--- src/rtl/mem_port_arbiter.sv ---
// Fetch / load-store arbiter for the shared single-ported RAM.
// Define MEM_ARB_RR_EN for round-robin; default is fixed priority with starvation guard.
module mem_port_arbiter #(
    parameter int ADDR_WIDTH   = 10,
    parameter int DATA_WIDTH   = 32,
    parameter int STARVE_LIMIT = 4
) (
    input  logic                  clk,
    input  logic                  rst_n,
    input  logic                  i_req,
    input  logic [ADDR_WIDTH-1:0] i_addr,
    output logic                  i_gnt,
    output logic                  i_rvalid,
    output logic [DATA_WIDTH-1:0] i_rdata,
    output logic                  i_err,
    input  logic                  d_req,
    input  logic                  d_we,
    input  logic [ADDR_WIDTH-1:0] d_addr,
    input  logic [DATA_WIDTH-1:0] d_wdata,
    output logic                  d_gnt,
    output logic                  d_rvalid,
    output logic [DATA_WIDTH-1:0] d_rdata,
    output logic                  d_err,
    output logic                  ram_mem_write,
    output logic [ADDR_WIDTH-1:0] ram_addr,
    output logic [DATA_WIDTH-1:0] ram_write_data,
    input  logic [DATA_WIDTH-1:0] ram_read_data
);

    logic i_aligned;
    logic d_aligned;
    logic i_win;

    assign i_aligned = (i_addr[1:0] == 2'b00);
    assign d_aligned = (d_addr[1:0] == 2'b00);

`ifdef MEM_ARB_RR_EN
    // last_d set means the data port took the most recent grant
    logic last_d;

    always_ff @(posedge clk or negedge rst_n) begin
        if (!rst_n) begin
            last_d <= 1'b1;
        end else if (i_gnt) begin
            last_d <= 1'b0;
        end else if (d_gnt) begin
            last_d <= 1'b1;
        end
    end

    assign i_win = last_d;
`else
    localparam logic [3:0] LIMIT = 4'(STARVE_LIMIT);

    logic [3:0] starve_cnt;

    always_ff @(posedge clk or negedge rst_n) begin
        if (!rst_n) begin
            starve_cnt <= 4'd0;
        end else if (!i_req || i_gnt) begin
            starve_cnt <= 4'd0;
        end else if (starve_cnt != LIMIT) begin
            starve_cnt <= starve_cnt + 4'd1;
        end
    end

    assign i_win = (starve_cnt == LIMIT);
`endif

    // Grants are held low while reset is asserted so no access escapes
    always_comb begin
        i_gnt = 1'b0;
        d_gnt = 1'b0;
        unique case (1'b1)
            rst_n && i_req && d_req: begin
                i_gnt = i_win;
                d_gnt = !i_win;
            end
            rst_n && i_req && !d_req: i_gnt = 1'b1;
            rst_n && !i_req && d_req: d_gnt = 1'b1;
            default: ;
        endcase
    end

    always_comb begin
        ram_addr       = '0;
        ram_write_data = '0;
        ram_mem_write  = 1'b0;
        if (i_gnt) begin
            ram_addr = {i_addr[ADDR_WIDTH-1:2], 2'b00};
        end else if (d_gnt) begin
            ram_addr       = {d_addr[ADDR_WIDTH-1:2], 2'b00};
            ram_write_data = d_wdata;
            ram_mem_write  = d_we && d_aligned;
        end
    end

    always_ff @(posedge clk or negedge rst_n) begin
        if (!rst_n) begin
            i_rvalid <= 1'b0;
            i_err    <= 1'b0;
            i_rdata  <= '0;
            d_rvalid <= 1'b0;
            d_err    <= 1'b0;
            d_rdata  <= '0;
        end else begin
            i_rvalid <= i_gnt;
            i_err    <= i_gnt && !i_aligned;
            i_rdata  <= (i_gnt && i_aligned) ? ram_read_data : '0;
            d_rvalid <= d_gnt;
            d_err    <= d_gnt && !d_aligned;
            d_rdata  <= (d_gnt && d_aligned && !d_we) ? ram_read_data : '0;
        end
    end

endmodule
--- config.mk ---
export PLATFORM = ihp-sg13g2
export DESIGN_NAME = mem_port_arbiter
export DESIGN_NICKNAME = d
export VERILOG_FILES = /design/src/rtl/mem_port_arbiter.sv
export SDC_FILE = /design/constraint.sdc
export NUM_CORES = 1
export LEC_CHECK = 0
export BUFFER_PORTS_ARGS = -buffer_cell sg13g2_buf_2
export CORE_AREA = 20 20 184 106
export CTS_CLUSTER_DIAMETER = 80
export DETAILED_ROUTE_END_ITERATION = 16
export DIE_AREA = 0 0 204 126
export PLACE_DENSITY = 0.76
export SYNTH_ARGS = -nofsm -noshare
export SYNTH_HDL_FRONTEND = slang
export SYNTH_SLANG_ARGS = --single-unit
export TNS_END_PERCENT = 5
--- constraint.sdc ---
create_clock -name clk -period 0.89 [get_ports clk]
set_input_delay 0.0445 -clock clk [delete_from_list [all_inputs] [get_ports clk]]
set_output_delay 0.0445 -clock clk [all_outputs]
set_load 0.01 [all_outputs]
**Yosys cells after proc, flatten, opt, wreduce, memory -nomap -nowiden**

Index checks and enable logic that the tools add are counted.

- Bits in registers: 72
- Input bits: 89
- Output and inout port bits: 113
- Word-level logic and storage cells: 43

- Add/subtract/negate cells: 1
- Eq/ne operators: 2
- Muxes and demuxes: 12
- Reduce and logical (&&, ||, !) cells: 21

Operators with widths:

| kind | count |
|---|---|
| $mux 32 | 4 |
| $mux 10 | 2 |
| $logic_and 1x1->1 | 11 |
| $mux 4 | 2 |
| $logic_not 1->1 | 6 |
| $add 4x1->4 const B | 1 |
| $eq 4x3->1 const B | 1 |
| $logic_not 2->1 | 2 |
| $ne 4x3->1 const B | 1 |
| $pmux 1 s2 | 2 |
| $mux 1 | 2 |
| $reduce_bool 2->1 | 1 |
| $logic_or 1x1->1 | 1 |

**Logic depth before layout (Yosys ltp)**

Gate-level depths: netlist of the first run.

- Depth after elaboration: 7
- Mapped depth: 5
- Depth with buffers taken out: 4

**Worst setup path after synthesis of the first run**

No wires, ideal clock.

- Path type: reg-to-reg
- Start point: register starve_cnt[0]
- End point: register i_rdata[10]
- Data arrival time: 0.870 ns
- Data required time: 0.774 ns
- Slack: -0.096 ns
- Cell stages (with the launch flop): 6
- Path buffers: 1
- Cells stage by stage: dfrbpq_1 -> nor2_1 -> a21oi_2 -> nor4_2 -> buf_8 -> and2_1

- Cells in the longest elaborated chain, start to end: 4

RTL lines:

| what | RTL line | text |
|---|---|---|
| from (decl) | 55 | `logic [3:0] starve_cnt;` |
| from (signal assigned) | 63 | `starve_cnt <= starve_cnt + 4'd1;` |
| $eq 4x3->1 | 67 | `assign i_win = (starve_cnt == LIMIT);` |
| $pmux 1 s2 | 74 | `unique case (1'b1)` |
| $logic_and 1x1->1 | 109 | `i_rdata <= (i_gnt && i_aligned) ? ram_read_data : '0;` |
| $mux 32 | 109 |  |
| to (signal assigned) | 109 |  |
| to (decl) | 14 | `output logic [DATA_WIDTH-1:0] i_rdata,` |

Every way passes these cells.
A chain may end at the register's enable or synchronous reset.

**Worst setup path in the final report of the first run**

- Start point: register starve_cnt[3]
- End point: output ram_write_data[12]

- Cells in the longest elaborated chain, start to end: 5
- Elaborated cells on any way between the ends: 6
- Those cells by class: eq/ne (1); mux (4); reduce/logical (1)

RTL lines:

| what | RTL line | text |
|---|---|---|
| $eq 4x3->1 * | 67 |  |
| $logic_not 1->1 | 77 | `d_gnt = !i_win;` |
| $pmux 1 s2 | 74 |  |
| $mux 32 | 91 | `end else if (d_gnt) begin` |
| $mux 32 * | 89 | `if (i_gnt) begin` |
| to (decl) | 26 | `output logic [DATA_WIDTH-1:0] ram_write_data,` |

Every way passes the cells marked *; elsewhere a longest branch is shown, timed or not.

==> results of run 1 <==
==> logic make-up after synthesis <==
logic type / after synthesis / share of synthesized area, %
AO/OA/AOI/OAI: 12 / 2.85
XOR/XNOR: 2 / 0.563
AND/OR/NAND/NOR: 128 / 23.0
buffers and inverters: 24 / 5.00
flip-flops: 72 / 68.5
other: 1 / 0.141
==> power groups by stage <==
stage / registers (mW) / logic [mW] / clock network (mW)
after floorplan: 4.50 / 0.134 / 0
after CTS: 4.45 / 0.603 / 3.98
after global routing: 4.45 / 0.658 / 4.10
after detailed placement: 4.49 / 0.486 / 0
final: 4.45 / 0.611 / 3.90
after global placement: 4.48 / 0.476 / 0
==> path summary, 6_finish.rpt <==
kind | slack [ps] | start | depth (start not counted) | to
max | -360 | starve_cnt[3] | 7 | ram_write_data[12]
min | 50 | d_we | 4 | d_rdata[4]
max reg2reg | -200 | starve_cnt[3] | 9 | d_rdata[12]
min reg2reg | 420 | starve_cnt[3] | 3 | starve_cnt[3]
max in group asynchronous | 240 | rst_n | 4 | d_rdata[12]
min in group asynchronous | 80 | rst_n | 2 | i_err
==> repair_timing <==
item                                   4_1_cts  5_1_grt
hold buffers                                36        0
gates resized for setup                     10        3
endpoints found under the hold margin       66        0
pin swaps                                   23        6
setup endpoints to repair                  105      108
setup buffers                                2        2
==> metrics by stage <==
| step | hold slack, ps | TNS (ps) |
|---|---|---|
| floorplan | 131 | -4960 |
| global placement | 201 | -6070 |
| detailed placement | 202 | -8240 |
| CTS | 48.4 | -18380 |
| global route | 31.7 | -27530 |
| finish | 54.5 | -21580 |
==> registers in the layout, indices dropped and copies added, names as in the netlist <==
signal,count
d_rvalid,1
d_rdata,32
starve_cnt,4
i_rdata,32
d_err,1
i_err,1
i_rvalid,1
==> area by class of cell <==
type                    count  area (µm²)
fillers                   657        4740
repair buffers            290        3040
tie cells                   2        14.5
inverters                  10        54.4
clock buffers              24         800
flip-flops and latches     72        3530
multi-input cells         142        1390
clock inverters             8        43.5
==> cells in the final DEF, fill, tap and decap left out, drive strengths merged <==
cell,netlist,final
a21o,9,9
a21oi,2,2
and2,96,96
and3,1,1
buf,14,278
dfrbpq,72,72
dlygate4sd3,0,36
inv,10,18
nand2,3,3
nand2b,1,1
nand3,1,1
nor2,9,9
nor2b,1,1
nor3,12,12
nor4,3,3
o21ai,1,1
or2,1,1
tielo,1,2
xnor2,1,1
xor2,1,1
==> critical path, cell delays in order (launching register included) <==
cell	delay, ps
dfrbpq_1	170
nand2b_1	120
nor4_2	140
nor2_2	120
buf_4	120
buf_8	90
and2_1	70
buf_2	80
==> per-layer routing <==
metal | up-vias | GRT usage (%) | share of wire (%)
Metal4 | 0 | 0 | 1.4
Metal3 | 26 | 13.7 | 45
Metal2 | 1198 | 19.6 | 53
Metal5 | - | 0 | 0
Metal1 | 1407 | - | -
==> impl_metrics.yaml, run 1 <==
outcome:
  status: "finished, violations left"
  violations: "max-fanout violations, negative setup slack"
layout:
  final_cell_count_no_fill: 548
  antennaDiodeCount: 0
  post_route_cells_drive_above_1_share_pct: 46.0
  area_delta_synth_final_pct: 72.1
  post-route-util_pct: 65.2
  fin_area_mm2: 0.00887
  nets: 624
timing:
  relSlewSlack_pct: 90.0
  rsz0062_at_grt: "true"
  fin_ws_ps: -356
  drv_fanout: 1
  clock_skew_ps: 9.99
  slew_violations: 0
  worst_pin_slew_ps: 251
  setup_viol: 108
  fin_crit_ps: 1250
  fmax_mhz: 803
  period_share_pct: 140
  hold_violations: 0
global_route:
  antenna_found_initial: 0
  grt_pass1_wl_um: 22600
  gr-total-overflow: 0
  grt_max_degree: 17
  grt_use_total_pct: 8.16
  first_global_vias: 2903
placement:
  hpwl_um: 12700
  routabilityCongestion: 0.604
  portBuffers: 199
  dp.cells: 476
  place_ws_ps: -134
  placed_cell_area_mm2: 0.00733
drt:
  drtIter0Drc: 152
  wl_metal4_um: 227
  drc_errors: 0
  via_count: 2631
  detail_route.wirelength_um: 15800
  first_pass_iters: 4
  post_drt_wl_per_cell_um: 28.9
  final_antenna_net_count: 0
  vias_per_cell: 4.80
  wl_metal3_um: 7140
  wl_metal2_um: 8470
synth:
  syn_area_per_cell_um2: 21.6
  yosysMostFrequentCell: "and2_1"
  ys_seq_area_share_pct: 68.5
  netlist-cell-type-count: 22
  yosys-top-cells-area: "dfrbpq_1, and2_1, buf_8"
  synth-seq-cells: 72
  synth_area_mm2: 0.00515
  synth_flop_cell: "dfrbpq_1"
  synth_top_cell_by_area: "dfrbpq_1"
  yosys_warnings: 1
  yosysTopAreaCellShare_pct: 68.5
  synthCells: 239
  yosys-top-cells-count: "and2_1, dfrbpq_1, nor3_1"
critical_path:
  critPathArrivalTime_ps: 1200
  crit_fanout: 8
  cp.required_ps: 850
  setup.worst_path.start_class: "flop"
  critical_path_class: "flop to output pin"
  end_kind: "output pin"
power_and_ir_drop:
  power.switching_mw: 1.37
  leakagePower_nw: 384
  ir_worst_vdd_mv: 22.0
  power_density_mw_per_mm2: 1010
  p_clk_share_pct: 43.5
  sw_frac_of_total_pct: 15.3
  pwr-share-comb_pct: 6.8
  p_int_mw: 7.59
  power_frac_seq_pct: 49.6
  total_power_mw: 8.96
cts:
  cts_tree: "built"
  clk_path_buf_depth: 2
  clk_pin_slew_worst_paths_ps: 30
  cts_num_sinks: 72
  root_buffer: "buf_8"
  htreeDepth: 4
  cts_made_buffers: 17
  clock_latency_ps: 290
floorplanning:
  num_rows: 22
  fp.dieH_um: 126
  io_pins: 202
  tap_cells: 0
  die_x_um: 204
  dieArea_mm2: 0.0257
  coreArea_mm2: 0.0136
  start_util_pct: 37.9
hold_path:
  hp-class: "primary input to flop"
run:
  cap_viol_max_count: 0
(Power assumes the default switching activity.)
==> run 2: changes to the inputs <==
Settings changed: PLACE_DENSITY 0.76 to 0.74, RECOVER_POWER set to 100.
==> run 2 against run 1 <==
  * The run still ends with max-fanout violations, negative setup slack unresolved
  * Register-to-register slack better by 70 ps
  * Die area stayed put
  * Worst hold slack barely moved
  * Via count is 2.3% lower
  * Clock skew shrank 2.9 ps
  * First-iteration DRC count down 42%
  * Final cell count fell by 2.0%
  * Wire length down 5.8%
  * Critical path depth rose by 1
==> impl_metrics.yaml, run 2 (synthesis results as in run 1) <==
global_route:
  first_global_vias: 2817
  grt_max_degree: 17
  grt_pass1_wl_um: 21900
  antenna_found_initial: 0
  grt_use_total_pct: 7.77
  gr-total-overflow: 0
layout:
  top_regs: "d_rdata: 32 flops, i_rdata: 32 flops, starve_cnt: 4 flops"
  area_delta_synth_final_pct: 67.3
  antennaDiodeCount: 0
  final_cell_count_no_fill: 537
  post_route_cells_drive_above_1_share_pct: 33.0
  seq_area_mm2: 0.00353
  nets: 614
  post-route-util_pct: 63.3
  multi_input_area_mm2: 0.00138
  mostFrequentLayoutCell: "buf_2"
  fin_area_mm2: 0.00862
  final_cell_mix: "buf_2, buf_1, and2_1"
  nFillCells: 696
power_and_ir_drop:
  total_power_mw: 8.92
  leakagePower_nw: 389
  ir_worst_vdd_mv: 32.3
  power_density_mw_per_mm2: 1040
critical_path:
  crit_chain: "buf_2 > nor2b_2 > a21oi_2 > buf_1 > buf_4 > nor3_1 > a21o_1 > buf_2"
  crit_fanout: 7
  end_kind: "output pin"
  critPathArrivalTime_ps: 1170
  path_common_cell: "buf_2"
  critical_path_class: "flop to output pin"
  cp.required_ps: 850
  cpPeakStageDelay_ps: 180
  setup.worst_path.start_class: "flop"
  crit_slowest_cell: "dfrbpq_1"
run:
  cap_viol_max_count: 0
timing:
  relSlewSlack_pct: 91.3
  drv_fanout: 1
  worst_pin_slew_ps: 218
  clock_skew_ps: 7.11
  timing.hold.ws_ps: 54.1
  period_share_pct: 137
  setup-tns-final_ps: -15990
  fin_ws_ps: -327
  setup_viol: 101
  rsz0062_at_grt: "true"
  fmax_mhz: 822
  hold_violations: 0
  fin_crit_ps: 1220
  slew_violations: 0
drt:
  via_count: 2571
  detail_route.wirelength_um: 14900
  drtIter0Drc: 88
  final_antenna_net_count: 0
  vias_per_cell: 4.79
  post_drt_wl_per_cell_um: 27.8
  highest_layer: "Metal4"
  wl_metal4_um: 181
  wl_metal2_um: 8030
  wl_metal3_um: 6720
  first_pass_iters: 4
  drc_errors: 0
placement:
  portBuffers: 199
  placed_cell_area_mm2: 0.00728
  routabilityCongestion: 0.600
  dp.cells: 468
  place_ws_ps: -116
  hpwl_um: 12200
outcome:
  status: "finished, violations left"
  violations: "max-fanout violations, negative setup slack"
cts:
  cts_made_buffers: 17
  clk_pin_slew_worst_paths_ps: 30
  clk_path_buf_depth: 2
  root_buffer: "buf_8"
  cts_num_sinks: 72
  cts_tree: "built"
  htreeDepth: 4
  clock_latency_ps: 290
floorplanning:
  dieArea_mm2: 0.0257
  start_util_pct: 37.9
  num_rows: 22
  io_pins: 202
  tap_cells: 0
  die_x_um: 204
  coreArea_mm2: 0.0136
  fp.dieH_um: 126
hold_path:
  hp-class: "primary input to flop"
-- run 2: cell types whose count changed in the layout (fill, tap and decap cells not counted), sizes merged --
| cell | change |
|---|---|
| buf | -11 |
-- run 2: per-layer routing --
metal	global-route usage (%)	vias up
Metal4	0	0
Metal1	-	1386
Metal3	12.8	21
Metal2	19.1	1164
Metal5	0	-
-- run 2: path summary, 6_finish.rpt --
path	startpoint	to	slack [ps]	cells after the start
max in group asynchronous	rst_n	d_rdata[23]	210	4
max reg2reg	starve_cnt[2]	d_rdata[19]	-130	8
min	d_req	d_err	50	4
min reg2reg	starve_cnt[3]	starve_cnt[3]	420	3
max	starve_cnt[3]	ram_addr[3]	-330	8
min in group asynchronous	rst_n	starve_cnt[2]	170	2
-- run 2: layout make-up --
type                    count  area share [%]
multi-input cells         142            16.0
inverters                  10           0.632
repair buffers            280            32.5
clock inverters             8           0.505
clock buffers              23            9.20
flip-flops and latches     72            41.0
tie cells                   2           0.168
-- run 2: repair_timing --
| action | CTS | global route |
|---|---|---|
| endpoints found under the setup margin | 106 | 107 |
| pin swaps | 42 | 1 |
| hold buffers | 36 | 0 |
| setup buffers | 2 | 0 |
| endpoints found under the hold margin | 66 | 0 |
| resized for setup | 8 | 2 |
-- run 2: worst max-delay path, delay by kind of cell, from the launching register on --
family,cells,cell delay [ps]
buf+inv,4,440
compound gates,2,190
simple gates,2,80
flops,1,180
-- run 2: power by group --
group	internal (mW)	switching (mW)
Clock	2.79	1.12
Combinational	0.327	0.246
Sequential	4.43	0.0111
Total	7.55	1.37
==> run 3: changes to the inputs <==
Settings changed: PLACE_DENSITY 0.74 to 0.76.
==> run 3 against run 2 <==
  * Critical path type unchanged
  * Core utilization is 0.91 points higher
  * Combinational power increased by 5.1%
  * Non-clock buffer count is 10 higher
  * Die area did not move
  * Via count rose by 1.4%
  * Flip-flop and latch count unchanged
  * Clock power barely moved
  * Worst hold slack lost 0.85 ps
  * The run still ends with max-fanout violations, negative setup slack unresolved
==> impl_metrics.yaml, run 3 (synthesis results as in run 1) <==
drt:
  drtIter0Drc: 161
  final_antenna_net_count: 0
  drc_errors: 0
  via_count: 2608
  vias_per_cell: 4.76
  first_pass_iters: 4
  post_drt_wl_per_cell_um: 28.7
  detail_route.wirelength_um: 15800
global_route:
  grt_pass1_wl_um: 22600
  antenna_found_initial: 0
  gr-total-overflow: 0
  grt_max_degree: 17
  grt_use_total_pct: 8.16
  first_global_vias: 2903
timing:
  drv_fanout: 1
  fmax_mhz: 801
  relSlewSlack_pct: 89.9
  worst_pin_slew_ps: 252
  fin_ws_ps: -358
  slew_violations: 0
  rsz0062_at_grt: "true"
  period_share_pct: 140
  setup-tns-final_ps: -21880
  clock_skew_ps: 10.4
  hold_violations: 0
  fin_crit_ps: 1250
  setup_viol: 106
floorplanning:
  coreArea_mm2: 0.0136
  start_util_pct: 37.9
  fp.dieH_um: 126
  dieArea_mm2: 0.0257
  die_x_um: 204
  io_pins: 202
  num_rows: 22
  tap_cells: 0
cts:
  cts_made_buffers: 17
  cts_tree: "built"
  htreeDepth: 4
  cts_num_sinks: 72
  clk_pin_slew_worst_paths_ps: 30
  clock_latency_ps: 290
  clk_path_buf_depth: 2
  root_buffer: "buf_8"
layout:
  final_cell_count_no_fill: 548
  post_route_cells_drive_above_1_share_pct: 33.0
  top_regs: "d_rdata: 32 flops, i_rdata: 32 flops, starve_cnt: 4 flops"
  mostFrequentLayoutCell: "buf_2"
  antennaDiodeCount: 0
  area_delta_synth_final_pct: 69.6
  nFillCells: 699
  final_cell_mix: "buf_2, buf_1, and2_1"
  nets: 624
placement:
  hpwl_um: 12700
  portBuffers: 199
  dp.cells: 476
  routabilityCongestion: 0.604
  place_ws_ps: -134
critical_path:
  reg2reg_from: "starve_cnt[3]"
  critical_path_class: "flop to output pin"
  r2r-end: "d_rdata[12]"
  crit_fanout: 8
  reg2reg_depth: 9
  setup.worst_path.start_class: "flop"
  cp.required_ps: 850
  end_kind: "output pin"
  ff2ff_setup_slack_ps: -210
  critPathArrivalTime_ps: 1200
power_and_ir_drop:
  p_int_mw: 7.58
  pwr-share-comb_pct: 6.7
  total_power_mw: 8.96
  sw_frac_of_total_pct: 15.4
  power.switching_mw: 1.38
  power_frac_seq_pct: 49.7
  ir_worst_vdd_mv: 21.7
  leakagePower_nw: 382
  p_clk_share_pct: 43.6
  power_density_mw_per_mm2: 1020
run:
  cap_viol_max_count: 0
hold_path:
  min_from: "d_we"
  whs_endpoint: "d_rdata[4]"
  whs_path_depth: 4
  hp-class: "primary input to flop"
outcome:
  violations: "max-fanout violations, negative setup slack"
  status: "finished, violations left"
[run 3: worst max-delay path: stages, from the launching register on]
cell and delay (ps):
dfrbpq_1 170, nand2b_1 120, nor4_2 150, nor2_2 120, buf_4 120, buf_8 90
and2_1 70, buf_2 80
[run 3: power groups by stage]
| stage | Combinational, mW | Sequential (mW) | Clock (mW) |
|---|---|---|---|
| 6_report | 0.602 | 4.45 | 3.91 |
| 5_1_grt | 0.650 | 4.45 | 4.10 |
| 3_3_place_gp | 0.476 | 4.48 | 0 |
| 3_5_place_dp | 0.486 | 4.49 | 0 |
| 4_1_cts | 0.603 | 4.45 | 3.98 |
| 2_1_floorplan | 0.134 | 4.50 | 0 |
[run 3: per-layer routing]
layer   vias to the layer above  GRT usage, %  wire (µm)
Metal4                        0             0        119
Metal2                     1184          19.6       8550
Metal3                       16          13.7       7080
Metal5                        -             0          0
Metal1                     1408             -          -
[run 3: area by class of cell]
type	count	area, µm²	share of cell area [%]
sequential	72	3530	40.4
timing repair buffer	290	2910	33.3
multi-input combinational	142	1390	15.9
clock buffer	24	800	9.15
inverter	10	54.4	0.623
clock inverter	8	43.5	0.498
tie	2	14.5	0.166
[run 3: what timing repair did]
action	4_1_cts	5_1_grt
pin swaps	23	6
gates resized for setup	10	3
setup buffers	2	2
hold buffers	36	0
endpoints found under the hold margin	66	0
endpoints found under the setup margin	105	108
[run 3: worst max path at each step]
stage                        startpoint            endpoint  slack [ps]  cells past startpoint
final                     starve_cnt[3]  ram_write_data[12]        -360                      7
after global routing      starve_cnt[3]       ram_mem_write        -430                      7
after CTS                 starve_cnt[3]  ram_write_data[15]        -330                      7
after detailed placement  starve_cnt[3]  ram_write_data[27]        -130                      7
after global placement    starve_cnt[3]         i_rdata[11]        -110                      7
after floorplan           starve_cnt[3]         d_rdata[10]         -90                      5
[run 3: per-stage QoR]
stage	hold slack (ps)	util (%)	instance area, µm²
after floorplan	131	-	5170
after global placement	201	53.8	7330
after detailed placement	202	53.8	7330
after CTS	48.4	64.9	8830
after global routing	31.7	64.2	8740
final	53.3	64.2	8740
